--- src/rtl/cnn1d_frame_ctrl.sv ---
// Frame sequencer for cnn1d: admits one frame of samples, captures per-lane scores, reports signed argmax.
// Optional WAIT watchdog and ERROR state are compiled in with `define CNN1D_FRAME_CTRL_TIMEOUT_EN.
module cnn1d_frame_ctrl #(
  parameter int DATA_WIDTH     = 32,
  parameter int FRAME_LEN      = 254,
  parameter int NUM_NEURONS    = 2,
  parameter int TIMEOUT_CYCLES = 4096,
  localparam int CLS_W = (NUM_NEURONS > 1) ? $clog2(NUM_NEURONS) : 1
) (
  input  logic                                   clk,
  input  logic                                   rst,
  input  logic                                   ctrl_start,
  output logic                                   ctrl_busy,
  output logic                                   ctrl_error,
  output logic                                   ctrl_ready_in,
  input  logic                                   ctrl_valid_in,
  input  logic [DATA_WIDTH-1:0]                  ctrl_data_in,
  input  logic                                   ctrl_ready_out,
  output logic                                   ctrl_valid_out,
  output logic [DATA_WIDTH-1:0]                  ctrl_data_out,
  input  logic [0:NUM_NEURONS-1]                 score_valid,
  input  logic [0:NUM_NEURONS-1][DATA_WIDTH-1:0] score_data,
  output logic                                   score_ready,
  output logic                                   result_valid,
  input  logic                                   result_ready,
  output logic [CLS_W-1:0]                       result_class,
  output logic [DATA_WIDTH-1:0]                  result_score
);
  localparam int CNT_W = $clog2(FRAME_LEN + 1);

`ifdef CNN1D_FRAME_CTRL_TIMEOUT_EN
  typedef enum logic [2:0] {S_IDLE, S_STREAM, S_WAIT, S_ARGMAX, S_REPORT, S_ERROR} state_t;
`else
  typedef enum logic [2:0] {S_IDLE, S_STREAM, S_WAIT, S_ARGMAX, S_REPORT} state_t;
`endif

  state_t                                 r_state, w_next;
  logic [CNT_W-1:0]                       r_count;
  logic [0:NUM_NEURONS-1]                 r_flag, w_cap;
  logic [0:NUM_NEURONS-1][DATA_WIDTH-1:0] r_score;
  logic [CLS_W-1:0]                       r_idx, r_best_idx, w_best_idx_nx, r_class;
  logic [DATA_WIDTH-1:0]                  r_best, w_best_nx, w_lane0, r_res_score;
  logic                                   w_xfer, w_all, w_gt, w_start, w_last_cmp;

  assign w_xfer     = (r_state == S_STREAM) && ctrl_valid_in && ctrl_ready_out;
  assign w_cap      = (r_state == S_WAIT) ? (score_valid & ~r_flag) : '0;
  assign w_all      = &(r_flag | w_cap);
  // lane 0 may be captured in the very cycle the set completes
  assign w_lane0    = w_cap[0] ? score_data[0] : r_score[0];
  assign w_gt       = $signed(r_score[r_idx]) > $signed(r_best);
  assign w_best_nx     = w_gt ? r_score[r_idx] : r_best;
  assign w_best_idx_nx = w_gt ? r_idx : r_best_idx;
  assign w_last_cmp = (r_idx == CLS_W'(NUM_NEURONS - 1));
  assign result_class = r_class;
  assign result_score = r_res_score;

`ifdef CNN1D_FRAME_CTRL_TIMEOUT_EN
  localparam int WD_W = $clog2(TIMEOUT_CYCLES + 1);
  logic [WD_W-1:0] r_wd;
  logic            w_expire;
  assign w_expire = (r_wd == WD_W'(TIMEOUT_CYCLES - 1));
  assign w_start  = ctrl_start && ((r_state == S_IDLE) || (r_state == S_ERROR));

  // Watchdog: held clear while streaming, counts every WAIT cycle
  always_ff @(posedge clk) begin
    if (rst) begin
      r_wd <= '0;
    end else if (r_state == S_STREAM) begin
      r_wd <= '0;
    end else if (r_state == S_WAIT) begin
      r_wd <= r_wd + WD_W'(1);
    end
  end
`else
  logic w_unused_timeout;
  assign w_unused_timeout = (TIMEOUT_CYCLES == 0);
  assign w_start = ctrl_start && (r_state == S_IDLE);
`endif

  // Next-state logic
  always_comb begin
    w_next = r_state;
    case (r_state)
      S_IDLE: begin
        if (ctrl_start) w_next = S_STREAM;
        else            w_next = S_IDLE;
      end
      S_STREAM: begin
        if (w_xfer && (r_count == CNT_W'(FRAME_LEN - 1))) w_next = S_WAIT;
        else                                             w_next = S_STREAM;
      end
      S_WAIT: begin
        if (w_all) begin
          if (NUM_NEURONS == 1) w_next = S_REPORT;
          else                  w_next = S_ARGMAX;
        end
`ifdef CNN1D_FRAME_CTRL_TIMEOUT_EN
        else if (w_expire) w_next = S_ERROR;
`endif
        else w_next = S_WAIT;
      end
      S_ARGMAX: begin
        if (w_last_cmp) w_next = S_REPORT;
        else            w_next = S_ARGMAX;
      end
      S_REPORT: begin
        if (result_ready) w_next = S_IDLE;
        else              w_next = S_REPORT;
      end
`ifdef CNN1D_FRAME_CTRL_TIMEOUT_EN
      S_ERROR: begin
        if (ctrl_start) w_next = S_STREAM;
        else            w_next = S_ERROR;
      end
`endif
      default: w_next = S_IDLE;
    endcase
  end

  // Handshake and status outputs decoded from state
  always_comb begin
    ctrl_ready_in  = 1'b0;
    ctrl_valid_out = 1'b0;
    ctrl_data_out  = '0;
    score_ready    = 1'b0;
    result_valid   = 1'b0;
    ctrl_busy      = 1'b1;
    ctrl_error     = 1'b0;
    case (r_state)
      S_IDLE:   ctrl_busy = 1'b0;
      S_STREAM: begin
        ctrl_valid_out = ctrl_valid_in;
        ctrl_ready_in  = ctrl_ready_out;
        ctrl_data_out  = ctrl_data_in;
      end
      S_WAIT:   score_ready  = 1'b1;
      S_ARGMAX: ctrl_busy    = 1'b1;
      S_REPORT: result_valid = 1'b1;
`ifdef CNN1D_FRAME_CTRL_TIMEOUT_EN
      S_ERROR: begin
        ctrl_busy  = 1'b0;
        ctrl_error = 1'b1;
      end
`endif
      default:  ctrl_busy = 1'b0;
    endcase
  end

  // State, sample count, lane capture and sequential argmax
  always_ff @(posedge clk) begin
    if (rst) begin
      r_state     <= S_IDLE;
      r_count     <= '0;
      r_flag      <= '0;
      r_score     <= '0;
      r_idx       <= '0;
      r_best      <= '0;
      r_best_idx  <= '0;
      r_class     <= '0;
      r_res_score <= '0;
    end else begin
      r_state <= w_next;
      if (w_start) begin
        r_count <= '0;
        r_flag  <= '0;
      end else begin
        if (w_xfer) r_count <= r_count + CNT_W'(1);
        r_flag <= r_flag | w_cap;
      end
      for (int i = 0; i < NUM_NEURONS; i++) begin
        if (w_cap[i]) r_score[i] <= score_data[i];
      end
      if ((r_state == S_WAIT) && w_all) begin
        r_best     <= w_lane0;
        r_best_idx <= '0;
        r_idx      <= CLS_W'(1);
        if (NUM_NEURONS == 1) begin
          r_class     <= '0;
          r_res_score <= w_lane0;
        end
      end
      if (r_state == S_ARGMAX) begin
        r_best     <= w_best_nx;
        r_best_idx <= w_best_idx_nx;
        r_idx      <= r_idx + CLS_W'(1);
        if (w_last_cmp) begin
          r_class     <= w_best_idx_nx;
          r_res_score <= w_best_nx;
        end
      end
    end
  end
endmodule

--- config.mk ---
export PLATFORM = asap7
export DESIGN_NAME = cnn1d_frame_ctrl
export DESIGN_NICKNAME = d
export VERILOG_FILES = /design/src/rtl/cnn1d_frame_ctrl.sv
export SDC_FILE = /design/constraint.sdc
export NUM_CORES = 1
export LEC_CHECK = 0
export ABC_CLOCK_PERIOD_IN_PS = 270
export BUFFER_PORTS_ARGS = -buffer_cell BUFx2_ASAP7_75t_R
export CELL_PAD_IN_SITES_DETAIL_PLACEMENT = 1
export CELL_PAD_IN_SITES_GLOBAL_PLACEMENT = 2
export CORE_MARGIN = 2
export CORE_UTILIZATION = 32
export CORNER = BC
export DETAILED_ROUTE_END_ITERATION = 10
export GPL_ROUTABILITY_DRIVEN = 0
export PLACE_DENSITY = 0.8
export SLEW_MARGIN = 15
export SYNTH_ARGS = -nofsm -noshare
export SYNTH_HDL_FRONTEND = slang
export SYNTH_SLANG_ARGS = --single-unit
--- constraint.sdc ---
# times in ps, capacitances in fF
create_clock -name clk -period 270 [get_ports clk]
set_clock_uncertainty 5 [all_clocks]
set_input_delay 54 -clock clk [delete_from_list [all_inputs] [get_ports clk]]
set_output_delay 54 -clock clk [all_outputs]
set_load 1 [all_outputs]
* After elaboration in Yosys (flattened, before gate mapping)
Index checks and enable logic that the tools add are counted.
Widths: inputs -> output; s select.
** Cells by class
- Muxes and demuxes :: 25
- Reductions and logical operators :: 11
- Add/subtract/negate cells :: 2
- Bitwise logic cells :: 4
- Equal/unequal tests :: 5
- Order comparisons :: 2
** Operator list (number)
- $mux 32 :: 8
- $gt 32x32->1 :: 1
- $pmux 3 s5 :: 1
- $mux 1 :: 12
- $add 8x1->8 const B :: 1
- $eq 8x8->1 const B :: 1
- $eq 3x2->1 const B :: 2
- $mux 3 :: 2
- $logic_and 1x1->1 :: 5
- $mux 2 :: 2
- $reduce_and 2->1 :: 2
- $reduce_or 4->1 :: 1
- $eq 3x1->1 const B :: 1
- $eq 3x3->1 const B :: 1
- $logic_not 3->1 :: 1
- $and 2x2->2 :: 1
- $ge 2x2->1 const B :: 1
- $not 1->2 :: 1
- $not 2->2 :: 1
- $or 2x2->2 :: 1
- $reduce_bool 2->1 :: 1
- $reduce_or 2->1 :: 1
- $add 1x1->1 const B :: 1
** Storage, ports and cells
- Output and inout bits :: 71
- Register bits :: 144

* Depth between registers and ports, before layout
Gate-level depths: netlist of the first run.
- Depth in word-level cells :: 8
- Gate-level depth with buffers :: 13
- Depth with buffers taken out :: 9

* Worst setup path before layout of the first run
OpenSTA, ideal clock, no wires.
- Path type :: register -> register
- Start :: reg r_idx
- End :: reg r_best[8]
- Library setup time :: 15.4 ps
- Period minus slack after synthesis :: 307.9 ps
- Path buffers :: 4
- Setup slack :: -37.9 ps
- Stages on the path, launching flop included :: 14
- Arrival :: 287.5 ps
- Cells stage by stage :: DFFHQNx1 BUFx6f BUFx6f NAND2x1 OA21x2 XNOR2x2 OR4x1 OR5x1 OA31x2 AOI22x1 BUFx6f BUFx4f OR2x2 AO32x1
** On the way
- Word-level cells in the longest chain between the ends :: 7
** RTL lines
- from (decl) :: RTL line 41 : logic [CLS_W-1:0] r_idx, r_best_idx, w_best_idx_nx, r_class;
- from (signal assigned) :: RTL line 185 : r_idx <= r_idx + CLS_W'(1);
- $not 1->2 (implied by the code) (*) :: RTL line 50, 51
- $mux 32 (implied by the code) (*) (3 in a row) :: RTL line 50, 51
- $gt 32x32->1 :: RTL line 50 : assign w_gt = $signed(r_score[r_idx]) > $signed(r_best);
- $mux 32 (*) :: RTL line 51 : assign w_best_nx = w_gt ? r_score[r_idx] : r_best;
- $mux 32 (*) :: RTL line 182 : if (r_state == S_ARGMAX) begin
- to (signal assigned) :: RTL line 174 : r_best <= w_lane0;
- to (signal assigned) :: RTL line 183 : r_best <= w_best_nx;
- to (decl) :: RTL line 42 : logic [DATA_WIDTH-1:0] r_best, w_best_nx, w_lane0, r_res_score;
Every way passes the cells marked *; elsewhere a longest branch is shown, timed or not. The select of a mux whose other input is x is not followed.
A chain may end at the register's enable or synchronous reset.

* Final worst setup path of the first run
- Start :: reg r_idx
- End :: reg r_best[15]
The elaborated chain is that of the path after synthesis.

==> results.yml, run 1 <==
critical_path:
  critPathLaunchType: "register"
  r2r-start: "r_idx$_SDFFE_PP0P_"
  reg2regPathDepth: 13
  crit_arrival_ps: 369
  crit_path_end_kind: "register"
  crit_path_start: "r_idx$_SDFFE_PP0P_"
  path_max_fanout: 16
  required_ps: 318
  worstSetupPathType: "register to register"
floorplan:
  core_sq_um: 343
  io_pins: 175
  initial_core_util: 0.329
  die_height_um: 22.8
  die_w_um: 22.8
  rows: 68
  dieArea_sq_um: 519
cts:
  cts_buffer_depth: 2
  cts_made_buffers: 17
  cts_max_level: 4
  cts_tree: "built"
  clk_latency_ps: 67
  path_clk_slew_ps: 15
  root_buffer: "BUFx4"
  clock-sinks: 144
timing:
  period_minus_slack_ps: 321
  slew_headroom: 0.700
  rsz0062_at_grt: "true"
  worst_pin_slew_ps: 95.9
  fin_ws_ps: -51.4
  hold_viol: 0
  finalSetupViolCount: 64
  hold-worst-slack_ps: 2.54
  timing.final.crit_share: 1.19
  max_freq_mhz: 3110
  report.final.slew_viol_count: 0
synthesis:
  ys_types: 38
  yosys_warnings: 1
  yosysTopAreaCell: "DFFHQNx1"
  synth.area.top_cells: "DFFHQNx1 37%, AO32x1 6.7%, NAND2x1 5.7%"
  synthesis.nets: 983
  postSynth.asyncResetShare: 0
  synth_area_sq_um: 113
  synth_fa_ha_area_frac: 0.00581
  synthCells: 879
  synth_top_area_frac: 0.372
  synth_area_per_cell_sq_um: 0.128
  synth_comb_area_leader: "compound AO/OA/AOI/OAI gates"
  synth-compound-area-share: 0.274
  ys.flop_type: "DFFHQNx1"
  synthSimpleGateAreaFrac: 0.214
  ys_ff_latch: 144
  synth_seq_area_share: 0.372
  synth_xor_area_frac: 0.0530
routing:
  drc_errors: 0
  viasPerCell: 7.22
  wl_m2_um: 1300
  first_pass_iters: 4
  avgRoutedWirePerCell_um: 2.58
  vias: 9059
  ant_nets: 0
  wl_m3_um: 1430
  m4WireLength_um: 429
  drt_iter0_drc: 169
  routed_wl_um: 3240
global_route:
  grt_pass1_vias: 8452
  grt_pass1_wl_um: 4750
  grt_max_degree: 67
  track_usage: 0.0738
  gr-total-overflow: 0
pwr:
  powerDensity_nw_per_um2: 12700
  p_leak_nw: 105
  clkPwrFrac: 0.497
  irDropWorstVdd_v: 0.00507
  p_switching_mw: 0.441
  seq_power_share: 0.448
  p_sw_frac: 0.246
  combPwrFrac: 0.055
  p_int_mw: 1.35
  fin_total_pwr_mw: 1.80
final_layout:
  nNetsFinal: 1209
  area.growth.synth_to_final_pct: 25.1
  layout-drive-gt1-share: 0.464
  layout_common_cells: "180 x BUFx2, 143 x DFFHQNx1, 82 x INVx1"
  nFillCells: 2134
  finalCoreUtilization: 0.412
  final_cells: 1254
  n_antenna_cell: 0
  final_area_sq_um: 141
  final_common_cell: "BUFx2"
place:
  dpl.hpwl_um: 2350
  place.port_buffers: 173
  post_dp_cell_area_sq_um: 132
  dp.cells: 1206
min_path:
  whs_path_depth: 2
  hp-class: "input pin to register"
  worst_hold_startpoint: "score_data[12]"
run_status:
  outcome: "complete, but fails checks"
  violations: "setup timing"
run:
  maxCapViolCount: 0
-- path summary, 6_finish.rpt --
path	slack [ps]	endpoint
min	3	r_score[12]$_SDFFE_PP0P_
min reg2reg	33	r_best_idx$_SDFFE_PP0P_
max	-51	r_best[15]$_SDFFE_PP0P_
max reg2reg	-51	r_best[15]$_SDFFE_PP0P_
-- final cells by class --
class / instances / area [sq um] / share of cell area
Clock buffer: 20 / 4.36 / 0.0309
Multi-Input combinational cell: 584 / 61.9 / 0.438
Timing Repair Buffer: 275 / 22.8 / 0.161
Clock inverter: 12 / 2.58 / 0.0183
Tap cell: 136 / 3.97 / 0.0281
Tie cell: 1 / 0.0437 / 0.000310
Inverter: 82 / 3.59 / 0.0254
Sequential cell: 144 / 42.0 / 0.297
-- sequential cells by signal (all words and copies together) (netlist names) --
register / cells
r_flag: 2
r_score: 64
result_class: 1
r_state: 3
result_score: 32
r_best: 32
r_idx: 1
r_count: 8
r_best_idx: 1
-- stage by stage --
step / setup slack, ps / setup TNS [ps]
after floorplan: -37.7 / -2276
after global placement: -55.3 / -3352
after detailed placement: -58.6 / -3531
after CTS: -49.5 / -2863
after global routing: -59.7 / -3586
final: -51.4 / -2962
-- logic make-up (layout without fill, tap and decap cells) --
kind of cell / after synthesis / count (layout)
AO/OA/AOI/OAI: 272 / 272
AND/OR/NAND/NOR: 270 / 270
buffers and inverters: 150 / 389
flip-flops: 144 / 144
XOR/XNOR: 37 / 37
adder cells (fa/ha/maj): 5 / 5
other: 1 / 1
-- synth_stat cells (4+ instances only) --
master,n
AND3x1,10
NAND2x1,74
AO21x1,71
OR4x1,4
AO221x1,10
OR3x1,12
AO32x1,65
MAJx2,5
AND2x2,49
OA21x2,38
XOR2x2,19
OA211x2,40
OR2x2,36
DFFHQNx1,144
BUFx2,56
INVx1,82
BUFx6f,5
OAI22x1,33
NOR2x1,72
AND4x1,5
BUFx4f,5
XNOR2x2,15
-- metal layers --
| metal | vias to the layer above | part of all wire | global-route usage |
|---|---|---|---|
| M1 | 3514 | - | - |
| M2 | 4956 | 0.40 | 0.162 |
| M3 | 510 | 0.44 | 0.136 |
| M4 | 77 | 0.13 | 0.0480 |
| M5 | 2 | 0.025 | 0.0156 |
| M6 | 0 | 0 | 0 |
| M7 | - | 0 | 0 |
-- critical path: stages, from the launching register on --
cell and delay (ps):
DFFHQNx2 51, BUFx6f 22, BUFx12f 18, NAND2x1 13, OA21x2 19, XOR2x2 24, AND4x1 27, AND3x1 22
AOI221x1 16, AOI22x1 17, BUFx6f 18, BUFx6f 16, OR2x2 17, AO32x1 18
-- power by group through the flow --
stage	logic [mW]	registers [mW]	clock network [mW]
3_5_place_dp	0.0966	0.832	0
4_1_cts	0.0971	0.805	0.896
6_report	0.0984	0.805	0.892
5_1_grt	0.103	0.804	0.925
2_1_floorplan	0.0417	0.832	0
3_3_place_gp	0.0963	0.832	0
-- timing repair --
| action | in CTS | in global routing |
|---|---|---|
| setup buffers | 4 | 1 |
| pin swaps | 1 | 0 |
| resized for setup | 14 | 7 |
| hold buffers | 0 | 6 |
| gates cloned | 4 | 1 |
| hold endpoints to repair | 0 | 6 |
| endpoints found under the setup margin | 66 | 89 |
(Power assumes the default switching activity.)
==> inputs of run 2 (changes only) <==
--- a/config.mk
+++ b/config.mk
@@ -5,16 +5,17 @@
 export SDC_FILE = /design/constraint.sdc
 export NUM_CORES = 1
 export LEC_CHECK = 0
+export ABC_AREA = 1
 export ABC_CLOCK_PERIOD_IN_PS = 270
 export BUFFER_PORTS_ARGS = -buffer_cell BUFx2_ASAP7_75t_R
 export CELL_PAD_IN_SITES_DETAIL_PLACEMENT = 1
 export CELL_PAD_IN_SITES_GLOBAL_PLACEMENT = 2
 export CORE_MARGIN = 2
-export CORE_UTILIZATION = 32
+export CORE_UTILIZATION = 33
 export CORNER = BC
 export DETAILED_ROUTE_END_ITERATION = 10
 export GPL_ROUTABILITY_DRIVEN = 0
-export PLACE_DENSITY = 0.8
+export PLACE_DENSITY = 0.82
 export SLEW_MARGIN = 15
 export SYNTH_ARGS = -nofsm -noshare
 export SYNTH_HDL_FRONTEND = slang
==> run 2 against run 1 <==
The flow still finishes with violations (setup timing); cell area increased by 35%; global-route usage rose by 0.37 points; area after synthesis increased by 33%; via count increased by 31%; register-to-register slack lost 6 ps; sequential cell count unchanged; hold slack better by 1.4 ps; largest cell class unchanged.
==> results.yml, run 2 <==
cts:
  clk_latency_ps: 64
  cts_max_level: 4
  clock-sinks: 144
  root_buffer: "BUFx8"
  cts_made_buffers: 17
  cts_tree: "built"
  cts_buffer_depth: 2
  hold_buffers: 0
  path_clk_slew_ps: 11
timing:
  slew_headroom: 0.326
  fin_ws_ps: -57.8
  period_minus_slack_ps: 328
  worst_pin_slew_ps: 216
  hold_viol: 0
  rsz0062_at_grt: "true"
  finalSetupViolCount: 64
  timing.final.crit_share: 1.21
  max_freq_mhz: 3050
  hold-worst-slack_ps: 3.92
  report.final.slew_viol_count: 0
final_layout:
  largest_register_ffs: 64
  multi_input_area_sq_um: 93.8
  top_register: "r_score"
  nNetsFinal: 1721
  nFillCells: 2897
  area.growth.synth_to_final_pct: 27.1
  final_common_cell: "NAND2x1"
  layout-drive-gt1-share: 0.390
  n_antenna_cell: 0
  layout_common_cells: "198 x NAND2x1, 179 x INVx1, 173 x BUFx2"
  final-seq-area_sq_um: 42.0
run_status:
  violations: "setup timing"
  outcome: "complete, but fails checks"
floorplan:
  dieArea_sq_um: 642
  die_height_um: 25.3
  die_w_um: 25.3
  io_pins: 175
  initial_core_util: 0.336
  rows: 78
  core_sq_um: 448
pwr:
  powerDensity_nw_per_um2: 11000
  seq_power_share: 0.384
  clkPwrFrac: 0.566
  irDropWorstVdd_v: 0.00587
  p_sw_frac: 0.223
  p_leak_nw: 150
  combPwrFrac: 0.050
  p_switching_mw: 0.468
  p_int_mw: 1.63
min_path:
  min_to: "r_state[2]$_SDFF_PP0_"
  whs_path_depth: 3
  worst_hold_startpoint: "result_ready"
  hp-class: "input pin to register"
synthesis:
  postSynth.asyncResetShare: 0
  yosys_warnings: 1
  synth_common_cells: "205 x NAND2x1, 182 x INVx1, 160 x NOR2x1"
  ys_ff_latch: 144
  ys_types: 36
  synth_fa_ha_area_frac: 0.000873
  synth_comb_area_leader: "simple AND/OR/NAND/NOR gates"
  synth.area.top_cells: "DFFHQNx1 28%, NAND2x1 12%, OAI21x1 11%"
  synth_area_sq_um: 150
  synth_seq_area_share: 0.279
  synthSimpleGateAreaFrac: 0.325
  synth_top_area_frac: 0.279
  synthCells: 1299
  synth_area_per_cell_sq_um: 0.116
  synth-compound-area-share: 0.275
  ys.flop_type: "DFFHQNx1"
  synthesis.nets: 1403
  yosysTopAreaCell: "DFFHQNx1"
  synth_xor_area_frac: 0.0107
  yosysMostFrequentCell: "NAND2x1"
critical_path:
  cpMaxStageDelayCell: "DFFHQNx2"
  crit_path_end_kind: "register"
  reg2reg_slack_ps: -58
  path_max_fanout: 14
  worstSetupPathType: "register to register"
  cp_common_cell: "OAI21x1"
  critPathLaunchType: "register"
  crit_arrival_ps: 368
  required_ps: 310
  r2r-start: "r_idx$_SDFFE_PP0P_"
  crit_chain: "BUFx12f > BUFx12f > BUFx3 > NAND2x2 > INVx1 > OAI21x1 > OAI21x1 > OR4x1 > NOR2x1 > NAND2x1 > INVx1 > NAND2x1 > BUFx3 > AOI21x1 > OAI21x1 > AOI21x1"
  cpPeakStageDelay_ps: 48
  r2r_end: "r_best[8]$_SDFFE_PP0P_"
  reg2regPathDepth: 16
routing:
  ant_nets: 0
  first_pass_iters: 4
  drt_iter0_drc: 141
  drc_errors: 0
  routed_wl_um: 4190
  viasPerCell: 6.67
  avgRoutedWirePerCell_um: 2.35
  vias: 11900
place:
  place_ws_ps: -64.6
  dpl.hpwl_um: 3110
  place.port_buffers: 173
global_route:
  grt_max_degree: 64
  grt_pass1_wl_um: 6330
  track_usage: 0.0774
  grt_pass1_vias: 11700
  gr-total-overflow: 0
run:
  maxCapViolCount: 0
==> run 2: cell families after synthesis <==
logic type / after synthesis
AND/OR/NAND/NOR: 521
AO/OA/AOI/OAI: 354
other: 1
XOR/XNOR: 10
flip-flops: 144
buffers and inverters: 268
adder cells (fa/ha/maj): 1
==> run 2: repair_timing <==
action / 4_1_cts / 5_1_grt
setup buffers: 8 / 7
pin swaps: 17 / 16
endpoints found under the hold margin: 0 / 0
cloned: 6 / 6
setup endpoints to repair: 88 / 89
gates resized for setup: 36 / 30
==> run 2: cell type report <==
class	count	area share
flip-flops and latches	144	0.220
multi-input cells	886	0.491
repair inverters	2	0.000992
clock inverters	8	0.00382
clock buffers	23	0.0371
well taps	156	0.0238
inverters	183	0.0429
repair buffers	382	0.181
tie cells	1	0.000229
==> run 2: worst max-delay path: cells and delay by family (launching register included) <==
family          cells  cell delay (ps)
simple gates        5               70
compound gates      5               66
flops               1               48
buf+inv             6              102
==> run 2: metal layers <==
| metal | vias to the layer above | wire length (um) | track usage | part of all wire |
|---|---|---|---|---|
| M4 | 131 | 369 | 0.0319 | 0.088 |
| M3 | 493 | 2040 | 0.158 | 0.49 |
| M6 | 0 | 0 | 0 | 0 |
| M7 | - | 0 | 0 | 0 |
| M1 | 4772 | - | - | - |
| M2 | 6501 | 1630 | 0.165 | 0.39 |
| M5 | 2 | 156 | 0.0214 | 0.037 |
==> run 2: worst max-delay path by stage <==
stage	from	end	slack (ps)	cells after the start
2_1_floorplan	r_idx$_SDFFE_PP0P_	result_score[1]$_SDFFE_PP0P_	-34	15
3_3_place_gp	r_idx$_SDFFE_PP0P_	r_best[7]$_SDFFE_PP0P_	-60	18
3_5_place_dp	r_idx$_SDFFE_PP0P_	r_best[8]$_SDFFE_PP0P_	-65	18
4_1_cts	r_idx$_SDFFE_PP0P_	r_best[21]$_SDFFE_PP0P_	-52	18
5_1_grt	r_idx$_SDFFE_PP0P_	r_best[21]$_SDFFE_PP0P_	-68	18
6_report	r_idx$_SDFFE_PP0P_	r_best[8]$_SDFFE_PP0P_	-58	16
==> run 2: power groups by stage <==
stage | logic, mW | registers, mW | clock network (mW)
2_1_floorplan | 0.0471 | 0.832 | 0
3_3_place_gp | 0.103 | 0.832 | 0
3_5_place_dp | 0.103 | 0.832 | 0
4_1_cts | 0.104 | 0.808 | 1.20
6_report | 0.105 | 0.808 | 1.19
5_1_grt | 0.111 | 0.807 | 1.22
==> run 2: through the flow <==
step	cell area, sq um	instances	TNS, ps	util	power [mW]
CTS	188	1772	-2909	0.421	2.11
detailed placement	177	1727	-3825	0.396	0.935
finish	191	1785	-3202	0.426	2.10
global route	191	1785	-3919	0.426	2.14
floorplan	151	1299	-2067	-	0.879
global placement	177	1727	-3461	0.396	0.935
